[config.mk]
export PLATFORM = asap7
export DESIGN_NAME = load_store_unit_flat
export DESIGN_NICKNAME = d
export VERILOG_FILES = /design/src/rtl/load_store_unit_pkg.sv /design/src/rtl/load_store_unit_if.sv /design/src/rtl/load_store_unit_align.sv /design/src/rtl/load_store_unit.sv /design/src/flat_wrapper.sv
export SDC_FILE = /design/constraint.sdc
export NUM_CORES = 1
export LEC_CHECK = 0
export BUFFER_PORTS_ARGS = -buffer_cell BUFx2_ASAP7_75t_R
export CAP_MARGIN = 0
export CORE_AREA = 1 1 18.4 18.6
export CORNER = BC
export DETAILED_ROUTE_END_ITERATION = 7
export DIE_AREA = 0 0 19.4 19.6
export GPL_TIMING_DRIVEN = 0
export PLACE_DENSITY_LB_ADDON = 0.2
export RECOVER_POWER = 25
export SYNTH_ARGS = -nofsm -noshare
export SYNTH_HDL_FRONTEND = slang
export SYNTH_HIERARCHICAL = 1
export SYNTH_MINIMUM_KEEP_SIZE = 0
export SYNTH_SLANG_ARGS = --single-unit
[constraint.sdc]
# times in ps, capacitances in fF
create_clock -name clk -period 330 [get_ports clk]
set_input_delay 33 -clock clk [delete_from_list [all_inputs] [get_ports clk]]
set_output_delay 33 -clock clk [all_outputs]
set_load 1 [all_outputs]
[src/rtl/load_store_unit_pkg.sv]
// Shared encodings and decode helpers for the RV32I load/store unit.
// The misalignment helper is only consulted when LSU_MISALIGN_TRAP_EN is defined.
package load_store_unit_pkg;

   localparam int WORD_LEN  = 32;
   localparam int ADDR_SIZE = 32;

   localparam logic [2:0] LSU_F3_B  = 3'b000;
   localparam logic [2:0] LSU_F3_H  = 3'b001;
   localparam logic [2:0] LSU_F3_W  = 3'b010;
   localparam logic [2:0] LSU_F3_BU = 3'b100;
   localparam logic [2:0] LSU_F3_HU = 3'b101;

   typedef enum logic [1:0] {
      LSU_IDLE = 2'b00,
      LSU_BUSY = 2'b01,
      LSU_RESP = 2'b10
   } lsu_state_e;

   // Unsigned variants exist only for loads.
   function automatic logic lsu_f3_ok(input logic we, input logic [2:0] f3);
      logic ok;
      case (f3)
         LSU_F3_B, LSU_F3_H, LSU_F3_W: ok = 1'b1;
         LSU_F3_BU, LSU_F3_HU:         ok = ~we;
         default:                      ok = 1'b0;
      endcase
      return ok;
   endfunction

   function automatic logic lsu_misaligned(input logic [2:0] f3, input logic [1:0] lo);
      logic mis;
      case (f3)
         LSU_F3_H, LSU_F3_HU: mis = lo[0];
         LSU_F3_W:            mis = (lo != 2'b00);
         default:             mis = 1'b0;
      endcase
      return mis;
   endfunction

endpackage

[src/rtl/load_store_unit_if.sv]
// Core-side request/response and memory-side req/ack bundle of the load/store unit.
interface load_store_unit_if;
   import load_store_unit_pkg::*;

   logic                 req_valid;
   logic                 req_we;
   logic [2:0]           req_funct3;
   logic [ADDR_SIZE-1:0] req_addr;
   logic [WORD_LEN-1:0]  req_wdata;
   logic                 stall;
   logic                 rsp_valid;
   logic [WORD_LEN-1:0]  rsp_rdata;
   logic                 rsp_err;
   logic                 rsp_misalign;
   logic                 mem_req;
   logic                 mem_we;
   logic [3:0]           mem_be;
   logic [ADDR_SIZE-1:0] mem_addr;
   logic [WORD_LEN-1:0]  mem_wdata;
   logic                 mem_ack;
   logic [WORD_LEN-1:0]  mem_rdata;

   modport slave (
      input  req_valid, req_we, req_funct3, req_addr, req_wdata, mem_ack, mem_rdata,
      output stall, rsp_valid, rsp_rdata, rsp_err, rsp_misalign,
      output mem_req, mem_we, mem_be, mem_addr, mem_wdata
   );

   modport master (
      output req_valid, req_we, req_funct3, req_addr, req_wdata, mem_ack, mem_rdata,
      input  stall, rsp_valid, rsp_rdata, rsp_err, rsp_misalign,
      input  mem_req, mem_we, mem_be, mem_addr, mem_wdata
   );

endinterface

[src/rtl/load_store_unit_align.sv]
// Combinational byte-lane steering for stores and select/extend for loads.
module load_store_unit_align
   import load_store_unit_pkg::*;
(
   input  logic [2:0]          funct3,
   input  logic [1:0]          addr_lo,
   input  logic [WORD_LEN-1:0] wdata,
   input  logic [WORD_LEN-1:0] rdata,
   output logic [3:0]          be,
   output logic [WORD_LEN-1:0] wdata_lanes,
   output logic [WORD_LEN-1:0] rdata_ext
);

   logic [7:0]  byte_s;
   logic [15:0] half_s;

   // Store steering is keyed on access size (funct3[1:0]).
   always_comb begin
      be          = 4'b1111;
      wdata_lanes = wdata;
      case (funct3[1:0])
         2'b00: begin
            be          = 4'b0001 << addr_lo;
            wdata_lanes = {4{wdata[7:0]}};
         end
         2'b01: begin
            be          = addr_lo[1] ? 4'b1100 : 4'b0011;
            wdata_lanes = {2{wdata[15:0]}};
         end
         default: begin
            be          = 4'b1111;
            wdata_lanes = wdata;
         end
      endcase
   end

   // Load lane select followed by sign or zero extension.
   always_comb begin
      byte_s    = 8'h00;
      half_s    = addr_lo[1] ? rdata[31:16] : rdata[15:0];
      rdata_ext = 32'h0000_0000;
      case (addr_lo)
         2'b00:   byte_s = rdata[7:0];
         2'b01:   byte_s = rdata[15:8];
         2'b10:   byte_s = rdata[23:16];
         default: byte_s = rdata[31:24];
      endcase
      case (funct3)
         LSU_F3_B:  rdata_ext = {{24{byte_s[7]}}, byte_s};
         LSU_F3_H:  rdata_ext = {{16{half_s[15]}}, half_s};
         LSU_F3_W:  rdata_ext = rdata;
         LSU_F3_BU: rdata_ext = {24'h00_0000, byte_s};
         LSU_F3_HU: rdata_ext = {16'h0000, half_s};
         default:   rdata_ext = 32'h0000_0000;
      endcase
   end

endmodule

[src/rtl/load_store_unit.sv]
// One-access-at-a-time load/store unit: IDLE -> BUSY -> RESP FSM with BUSY timeout.
// Define LSU_MISALIGN_TRAP_EN to reject misaligned halfword/word accesses instead of truncating.
module load_store_unit
   import load_store_unit_pkg::*;
#(
   parameter int unsigned TIMEOUT_CYCLES = 255
) (
   input logic              clk,
   input logic              rst,
   load_store_unit_if.slave bus
);

   localparam logic [7:0] TO_LAST = 8'(TIMEOUT_CYCLES - 1);
   localparam logic       TO_EN   = (TIMEOUT_CYCLES != 0);

   lsu_state_e          state_r, state_s;
   logic [2:0]          acc_f3_r;
   logic [1:0]          acc_lo_r;
   logic [7:0]          cnt_r;
   logic                mem_req_r, mem_we_r;
   logic [3:0]          mem_be_r;
   logic [ADDR_SIZE-1:0] mem_addr_r;
   logic [WORD_LEN-1:0] mem_wdata_r, rsp_rdata_r;
   logic                rsp_valid_r, rsp_err_r, rsp_misalign_r;

   logic                idle_s, bad_f3_s, misalign_s, timeout_s;
   logic [2:0]          sel_f3_s;
   logic [1:0]          sel_lo_s;
   logic [3:0]          be_s;
   logic [WORD_LEN-1:0] wdata_s, rdata_s;

   assign idle_s   = (state_r == LSU_IDLE);
   assign sel_f3_s = idle_s ? bus.req_funct3 : acc_f3_r;
   assign sel_lo_s = idle_s ? bus.req_addr[1:0] : acc_lo_r;
   assign bad_f3_s = ~lsu_f3_ok(bus.req_we, bus.req_funct3);
`ifdef LSU_MISALIGN_TRAP_EN
   assign misalign_s = ~bad_f3_s & lsu_misaligned(bus.req_funct3, bus.req_addr[1:0]);
`else
   assign misalign_s = 1'b0;
`endif
   assign timeout_s = TO_EN && (cnt_r == TO_LAST) && !bus.mem_ack;

   load_store_unit_align u_align (
      .funct3      (sel_f3_s),
      .addr_lo     (sel_lo_s),
      .wdata       (bus.req_wdata),
      .rdata       (bus.mem_rdata),
      .be          (be_s),
      .wdata_lanes (wdata_s),
      .rdata_ext   (rdata_s)
   );

   // FSM state register.
   always_ff @(posedge clk) begin
      if (rst) begin
         state_r <= LSU_IDLE;
      end else begin
         state_r <= state_s;
      end
   end

   // FSM next-state logic; an ack beats a same-cycle timeout.
   always_comb begin
      state_s = state_r;
      case (state_r)
         LSU_IDLE: begin
            if (bus.req_valid) begin
               state_s = (bad_f3_s || misalign_s) ? LSU_RESP : LSU_BUSY;
            end else begin
               state_s = LSU_IDLE;
            end
         end
         LSU_BUSY: begin
            if (bus.mem_ack || timeout_s) begin
               state_s = LSU_RESP;
            end else begin
               state_s = LSU_BUSY;
            end
         end
         LSU_RESP: state_s = LSU_IDLE;
         default:  state_s = LSU_IDLE;
      endcase
   end

   // Access latch, memory-side outputs, response registers and timeout counter.
   always_ff @(posedge clk) begin
      if (rst) begin
         acc_f3_r       <= 3'b000;
         acc_lo_r       <= 2'b00;
         cnt_r          <= 8'h00;
         mem_req_r      <= 1'b0;
         mem_we_r       <= 1'b0;
         mem_be_r       <= 4'b0000;
         mem_addr_r     <= 32'h0000_0000;
         mem_wdata_r    <= 32'h0000_0000;
         rsp_valid_r    <= 1'b0;
         rsp_rdata_r    <= 32'h0000_0000;
         rsp_err_r      <= 1'b0;
         rsp_misalign_r <= 1'b0;
      end else begin
         case (state_r)
            LSU_IDLE: begin
               if (bus.req_valid) begin
                  acc_f3_r <= bus.req_funct3;
                  acc_lo_r <= bus.req_addr[1:0];
                  cnt_r    <= 8'h00;
                  if (bad_f3_s || misalign_s) begin
                     rsp_valid_r    <= 1'b1;
                     rsp_err_r      <= bad_f3_s;
                     rsp_misalign_r <= misalign_s;
                     rsp_rdata_r    <= 32'h0000_0000;
                  end else begin
                     mem_req_r   <= 1'b1;
                     mem_we_r    <= bus.req_we;
                     mem_be_r    <= be_s;
                     mem_addr_r  <= {bus.req_addr[31:2], 2'b00};
                     mem_wdata_r <= bus.req_we ? wdata_s : 32'h0000_0000;
                  end
               end
            end
            LSU_BUSY: begin
               if (bus.mem_ack) begin
                  mem_req_r   <= 1'b0;
                  rsp_valid_r <= 1'b1;
                  rsp_err_r   <= 1'b0;
                  rsp_rdata_r <= mem_we_r ? 32'h0000_0000 : rdata_s;
               end else if (timeout_s) begin
                  mem_req_r   <= 1'b0;
                  rsp_valid_r <= 1'b1;
                  rsp_err_r   <= 1'b1;
                  rsp_rdata_r <= 32'h0000_0000;
               end else begin
                  cnt_r <= cnt_r + 8'd1;
               end
            end
            LSU_RESP: begin
               rsp_valid_r    <= 1'b0;
               rsp_err_r      <= 1'b0;
               rsp_misalign_r <= 1'b0;
               rsp_rdata_r    <= 32'h0000_0000;
               mem_we_r       <= 1'b0;
               mem_be_r       <= 4'b0000;
               mem_addr_r     <= 32'h0000_0000;
               mem_wdata_r    <= 32'h0000_0000;
            end
            default: begin
               mem_req_r   <= 1'b0;
               rsp_valid_r <= 1'b0;
            end
         endcase
      end
   end

   assign bus.stall        = (idle_s && bus.req_valid) || (state_r == LSU_BUSY);
   assign bus.rsp_valid    = rsp_valid_r;
   assign bus.rsp_rdata    = rsp_rdata_r;
   assign bus.rsp_err      = rsp_err_r;
   assign bus.rsp_misalign = rsp_misalign_r;
   assign bus.mem_req      = mem_req_r;
   assign bus.mem_we       = mem_we_r;
   assign bus.mem_be       = mem_be_r;
   assign bus.mem_addr     = mem_addr_r;
   assign bus.mem_wdata    = mem_wdata_r;

endmodule
[src/flat_wrapper.sv]
// flat-port wrapper written by rule: the top's interface ports become plain ports
module load_store_unit_flat import load_store_unit_pkg::*;
#(
   parameter int unsigned TIMEOUT_CYCLES = 255
)
  (clk, rst, bus_req_valid, bus_req_we, bus_req_funct3, bus_req_addr, bus_req_wdata, bus_mem_ack, bus_mem_rdata, bus_stall, bus_rsp_valid, bus_rsp_rdata, bus_rsp_err, bus_rsp_misalign, bus_mem_req, bus_mem_we, bus_mem_be, bus_mem_addr, bus_mem_wdata);
  load_store_unit_if bus_i ();
  input logic clk;
  input logic rst;
  input wire logic [$bits(bus_i.req_valid)-1:0] bus_req_valid;
  input wire logic [$bits(bus_i.req_we)-1:0] bus_req_we;
  input wire logic [$bits(bus_i.req_funct3)-1:0] bus_req_funct3;
  input wire logic [$bits(bus_i.req_addr)-1:0] bus_req_addr;
  input wire logic [$bits(bus_i.req_wdata)-1:0] bus_req_wdata;
  input wire logic [$bits(bus_i.mem_ack)-1:0] bus_mem_ack;
  input wire logic [$bits(bus_i.mem_rdata)-1:0] bus_mem_rdata;
  output wire logic [$bits(bus_i.stall)-1:0] bus_stall;
  output wire logic [$bits(bus_i.rsp_valid)-1:0] bus_rsp_valid;
  output wire logic [$bits(bus_i.rsp_rdata)-1:0] bus_rsp_rdata;
  output wire logic [$bits(bus_i.rsp_err)-1:0] bus_rsp_err;
  output wire logic [$bits(bus_i.rsp_misalign)-1:0] bus_rsp_misalign;
  output wire logic [$bits(bus_i.mem_req)-1:0] bus_mem_req;
  output wire logic [$bits(bus_i.mem_we)-1:0] bus_mem_we;
  output wire logic [$bits(bus_i.mem_be)-1:0] bus_mem_be;
  output wire logic [$bits(bus_i.mem_addr)-1:0] bus_mem_addr;
  output wire logic [$bits(bus_i.mem_wdata)-1:0] bus_mem_wdata;
  assign bus_i.req_valid = bus_req_valid;
  assign bus_i.req_we = bus_req_we;
  assign bus_i.req_funct3 = bus_req_funct3;
  assign bus_i.req_addr = bus_req_addr;
  assign bus_i.req_wdata = bus_req_wdata;
  assign bus_i.mem_ack = bus_mem_ack;
  assign bus_i.mem_rdata = bus_mem_rdata;
  assign bus_stall = bus_i.stall;
  assign bus_rsp_valid = bus_i.rsp_valid;
  assign bus_rsp_rdata = bus_i.rsp_rdata;
  assign bus_rsp_err = bus_i.rsp_err;
  assign bus_rsp_misalign = bus_i.rsp_misalign;
  assign bus_mem_req = bus_i.mem_req;
  assign bus_mem_we = bus_i.mem_we;
  assign bus_mem_be = bus_i.mem_be;
  assign bus_mem_addr = bus_i.mem_addr;
  assign bus_mem_wdata = bus_i.mem_wdata;
  load_store_unit #(.TIMEOUT_CYCLES(TIMEOUT_CYCLES)) u_core (.clk(clk), .rst(rst), .bus(bus_i));
endmodule
Yosys cells after proc, flatten, opt, wreduce, memory -nomap -nowiden
Cells that the tools add are included.
{"block": "word_totals", "output_inout_bits": 106, "reg_bits": 120, "wordCells": 113, "in_bits": 104}
{"block": "op_classes", "reduce_logical": 22, "n_bitwise": 3, "mux": 53, "n_shift": 1, "n_eq_ne": 20, "n_addsub": 1}
{"operator": "32-bit two-way mux", "count": 10}
{"operator": "32-bit case mux with 2 select lines", "count": 3}
{"operator": "32-bit case mux with 5 select lines", "count": 1}
{"operator": "32-bit case mux with 3 select lines", "count": 1}
{"operator": "8-bit two-way mux", "count": 3}
{"operator": "8-bit case mux with 3 select lines", "count": 1}
{"operator": "16-bit two-way mux", "count": 1}
{"operator": "4-bit case mux with 2 select lines", "count": 2}
{"operator": "8-bit case mux with 2 select lines", "count": 1}
{"operator": "1-bit two-way mux", "count": 15}
{"operator": "3-bit == test (second input constant)", "count": 4}
{"operator": "4-bit two-way mux", "count": 3}
{"operator": "4-bit AND reduction", "count": 3}
{"operator": "2-bit inequality test (second input constant)", "count": 5}
{"operator": "3-bit AND reduction", "count": 3}
{"operator": "8-bit by 1-bit adder with 8-bit output (second input constant)", "count": 1}
{"operator": "8-bit == test (second input constant)", "count": 1}
{"operator": "2-bit two-way mux", "count": 4}
{"operator": "1-bit case mux with 2 select lines", "count": 4}
{"operator": "2-bit by 1-bit == test with 1-bit output (second input constant)", "count": 3}
{"operator": "3-bit by 1-bit == test with 1-bit output (second input constant)", "count": 2}
{"operator": "3-bit by 2-bit == test with 1-bit output (second input constant)", "count": 2}
{"operator": "2-bit logical NOT", "count": 3}
{"operator": "3-bit logical NOT", "count": 2}
{"operator": "15 further kinds", "count": 22}

Longest topological paths before layout
{"block": "logic_depth", "word_depth": 8, "mapped_depth": 12, "depth_no_buf": 8}

Modules after synthesis
Netlist, hierarchy kept.
{"mod": "load_store_unit", "area_per_inst_um2": 62.986, "n_inst": 1, "cells_each": 457}
{"mod": "load_store_unit_align", "area_per_inst_um2": 16.913, "n_inst": 1, "cells_each": 180}

Worst setup path after synthesis
No wires, ideal clock.
{"block": "synth_path", "path_kind": "register to register", "start": "register u_core.state_r[1]", "end": "register u_core.rsp_rdata_r[10] (netlist: u_core/bus.rsp_rdata[10])", "setup_ps": 9.2, "t_arrival_ps": 263.6, "n_path_buf": 4, "slack_ps": 57.2, "stages_incl_launch_ff": 13, "cell_sequence": "DFFHQNx1 -> BUFx2 -> NAND2x1 -> BUFx2 -> NAND2x1 -> OA21x2 -> BUFx6f -> NAND2x2 -> OA211x2 -> OA211x2 -> BUFx6f -> AO221x1 -> AO32x1"}
{"block": "synth_between", "elab_chain_len": 8}
{"element": "start, declared", "line": "load_store_unit.sv:16", "rtl": "lsu_state_e state_r, state_s;"}
{"element": "start signal, assigned", "line": "load_store_unit.sv:58", "rtl": "state_r <= state_s;"}
{"element": "2-bit logical NOT *", "line": "load_store_unit.sv:32", "rtl": "assign idle_s = (state_r == LSU_IDLE);"}
{"element": "2-bit two-way mux *", "line": "load_store_unit.sv:34", "rtl": "assign sel_lo_s = idle_s ? bus.req_addr[1:0] : acc_lo_r;"}
{"element": "named net u_core.sel_lo_s[1]", "line": "load_store_unit.sv:28", "rtl": "logic [1:0] sel_lo_s;"}
{"element": "2-bit == test (tied with other cells)", "line": "load_store_unit_align.sv:42", "rtl": "case (addr_lo)"}
{"element": "8-bit case mux with 3 select lines", "line": "load_store_unit_align.sv:42"}
{"element": "32-bit case mux with 5 select lines *", "line": "load_store_unit_align.sv:48", "rtl": "case (funct3)"}
{"element": "named net u_core.rdata_s[10]", "line": "load_store_unit.sv:30", "rtl": "logic [WORD_LEN-1:0] wdata_s, rdata_s;"}
{"element": "32-bit two-way mux *", "line": "load_store_unit.sv:126", "rtl": "rsp_rdata_r <= mem_we_r ? 32'h0000_0000 : rdata_s;"}
{"element": "32-bit two-way mux *", "line": "load_store_unit.sv:122", "rtl": "if (bus.mem_ack) begin"}
{"element": "32-bit case mux with 3 select lines *", "line": "load_store_unit.sv:101", "rtl": "case (state_r)"}
{"element": "end signal, assigned", "line": "load_store_unit.sv:126"}
{"element": "end, declared", "line": "load_store_unit.sv:23", "rtl": "logic [WORD_LEN-1:0] mem_wdata_r, rsp_rdata_r;"}
The timed path passes the listed nets; every way through them passes the cells marked *.
A chain may end at the register's enable or synchronous reset.

Final worst setup path
{"block": "layout_path", "start": "register u_core.state_r[1]", "end": "register u_core.rsp_rdata_r[20] (netlist: u_core/bus.rsp_rdata[20])"}
{"element": "2-bit logical NOT *", "line": "load_store_unit.sv:32"}
{"element": "3-bit two-way mux *", "line": "load_store_unit.sv:33", "rtl": "assign sel_f3_s = idle_s ? bus.req_funct3 : acc_f3_r;"}
{"element": "named net u_core.sel_f3_s[0]", "line": "load_store_unit.sv:27", "rtl": "logic [2:0] sel_f3_s;"}
{"element": "3-bit == test (tied with other cells)", "line": "load_store_unit_align.sv:48"}
{"element": "32-bit case mux with 5 select lines *", "line": "load_store_unit_align.sv:48"}
{"element": "named net u_core.rdata_s[20]", "line": "load_store_unit.sv:30"}
{"element": "32-bit two-way mux *", "line": "load_store_unit.sv:126"}
{"element": "32-bit two-way mux *", "line": "load_store_unit.sv:122"}
{"element": "32-bit case mux with 3 select lines *", "line": "load_store_unit.sv:101"}
Marks and branches as above.

==> flow_summary.ini <==
[power]
ir_drop_mv = 3.72
p_leak_nw = 70.8
cellPowerDensity_nw_per_um2 = 15100

[clocking]
cts-buffers-inserted = 17
cts_hold_buffers = 70
cts_resized = 0
clkSinkCount = 117
clk_latency_ps = 61
cts_setup_buffers = 0
path_clk_slew_ps = 12
cts_buffer_depth = 2
cts_tree = done
cts_max_level = 4
root_buffer = BUFx4

[place]
post-place-cells = 972
gp_congestion = 0.558
portBuffers = 205
placed_area_um2 = 98.7
post-place-ws_ps = 31.6
dp_hpwl_um = 1920

[cells_and_area]
fin_nets = 1040
final_cell_mix = 334 x BUFx2, 118 x INVx1, 117 x DFFHQNx1
fin_cells = 1077
drive_gt1_frac = 0.505
final_common_cell = BUFx2
area_growth_pct = 37.7
antenna_cells = 0
postLayoutCellArea_um2 = 110

[outcome]
status = completed

[timing]
rsz0062_at_grt = false
timing.fmax_mhz = 3390
tightestPinTransition_ps = 64.3
tns_ps = 0
setup_slack_ps = 35.2
setup_violations = 0
slew_viol_final = 0
finalCritPeriodShare = 0.893
skew_ps = 3.08
period_minus_slack_ps = 295
timing_hold_violations_final = 0
hold_ws_ps = 3.28
slew_headroom = 0.799

[logic_synthesis]
synth_xor_area_frac = 0
synth_cell_types = 30
ys_seq_area_frac = 0.427
yosysWarnings = 34
synth_top_area_frac = 0.427
synth.area.top_cells = DFFHQNx1 43%, AO32x1 15%, INVx1 6.5%
synthCells = 637
syn_area_um2 = 79.9
synth_top_area_cell = DFFHQNx1
synth-compound-area-share = 0.299
async_reset_ff_frac = 0
syn-mean-instance-area_um2 = 0.125
synth-simple-area-share = 0.143
ys.flop_type = DFFHQNx1
synth_comb_area_leader = compound AO/OA/AOI/OAI gates
synth_seq_cells = 117
synthAdderAreaFrac = 0

[route]
ant_nets = 0
m2_length_um = 1050
wl_per_cell_um = 2.33
drt-initial-drc-count = 185
routed_via_density = 6.71
wl_m3_um = 1130
routed_wl_um = 2510
drtPass1Iterations = 4
vias = 7232
drc = 0
wl_m4_um = 190

[die]
dieArea_um2 = 380
die_x_um = 19.4
ios = 210
die_h_um = 19.6
rows = 64
start_util = 0.267
core-area_um2 = 300

[worst_setup_path]
critPathMaxStageDelay_ps = 42
crit_fanout = 10
cp_cell_sequence = BUFx2, NAND2x1, BUFx2, NAND2x1, OA21x2, INVx1, AND3x1, BUFx2, AND2x2, OR3x1, AO32x1
cpMostUsedCell = BUFx2
start_kind = flip-flop
cp.required_ps = 382
crit_path_end_kind = flip-flop
crit_path_top_delay_cell = AND3x1
cp.arrival_ps = 347
critPathKind = reg -> reg

[run]
cap_viol_max_count = 0

[grt]
gr-total-overflow = 0
grt_use_total = 0.0787
grt_pass1_vias = 6697
grt_pass1_wl_um = 3700
grt_max_degree = 17

[worst_hold_path]
hp-class = in -> reg
-- path summary, 6_finish.rpt --
check,startpoint,to,slack [ps],cells past startpoint
min,bus_mem_rdata[11],u_core/bus.rsp_rdata[11]$_SDFFE_PP0P_,3,3
max reg2reg,u_core/state_r[1]$_SDFF_PP0_,u_core/bus.rsp_rdata[20]$_SDFFE_PP0P_,35,11
max,u_core/state_r[1]$_SDFF_PP0_,u_core/bus.rsp_rdata[20]$_SDFFE_PP0P_,35,11
min reg2reg,u_core/bus.rsp_err$_SDFFE_PP0P_,u_core/bus.rsp_err$_SDFFE_PP0P_,41,1
-- cell usage after synthesis (2+ instances only) --
cell type,n
OAI21x1,5
DFFHQNx1,117
OA21x2,24
INVx1,118
OR2x2,4
NOR2x1,6
OR4x1,4
AO21x1,51
NAND2x1,16
AND4x1,2
AO32x1,100
OA211x2,12
AO221x1,9
AND3x1,9
BUFx6f,3
AND2x2,56
BUFx2,55
AO222x2,7
AOI211x1,3
BUFx12f,3
OR3x1,24
-- metal layers --
layer	part of all wire	up-vias	GRT usage
M1	-	2851	-
M5	0.058	0	0.0337
M7	0	-	0
M6	0	0	0
M4	0.076	138	0.0265
M2	0.42	3802	0.179
M3	0.45	441	0.146
-- metrics by stage --
step,power (mW),utilization
floorplan,0.851,-
global placement,0.946,0.329
detailed placement,0.945,0.329
CTS,1.67,0.367
global route,1.70,0.367
finish,1.66,0.367
-- area by class of cell --
class / instances / area (µm²)
Fill cell: 1606 / 190
Multi-Input combinational cell: 339 / 35.3
Sequential cell: 117 / 34.1
Timing Repair Buffer: 278 / 20.3
Buffer: 61 / 5.23
Inverter: 119 / 5.22
Clock buffer: 22 / 4.87
Tap cell: 128 / 3.73
Clock inverter: 10 / 1.17
Tie cell: 3 / 0.131
-- critical path: cells and delay by family (launching register included) --
| kind | cells | cell delay (ps) |
|---|---|---|
| flops | 1 | 37 |
| buf+inv | 4 | 111 |
| simple gates | 5 | 101 |
| compound gates | 2 | 33 |
-- kinds of logic (layout without fill, tap and decap cells) --
family,Yosys count,count (layout)
compound gates,213,213
flops,117,117
other cells,1,3
buf+inv,180,490
simple gates,126,126
-- flip-flops by register name, summed over array words and instances (netlist names) --
| name | cells |
|---|---|
| u_core/acc_lo_r | 2 |
| u_core/acc_f3_r | 3 |
| u_core/bus.rsp_err | 1 |
| u_core/state_r | 2 |
| u_core/cnt_r | 8 |
| u_core/bus.mem_be | 4 |
| u_core/bus.rsp_rdata | 32 |
| u_core/bus.mem_req | 1 |
| u_core/bus.rsp_valid | 1 |
| u_core/bus.mem_we | 1 |
| u_core/bus.mem_wdata | 32 |
| u_core/bus.mem_addr | 30 |
-- where the power goes --
part	switching, mW	total (mW)	internal (mW)
clock network	0.271	0.710	0.439
logic	0.175	0.369	0.193
registers	0.00794	0.578	0.570
total	0.454	1.66	1.20
Power figures use the tool's default switching activity.
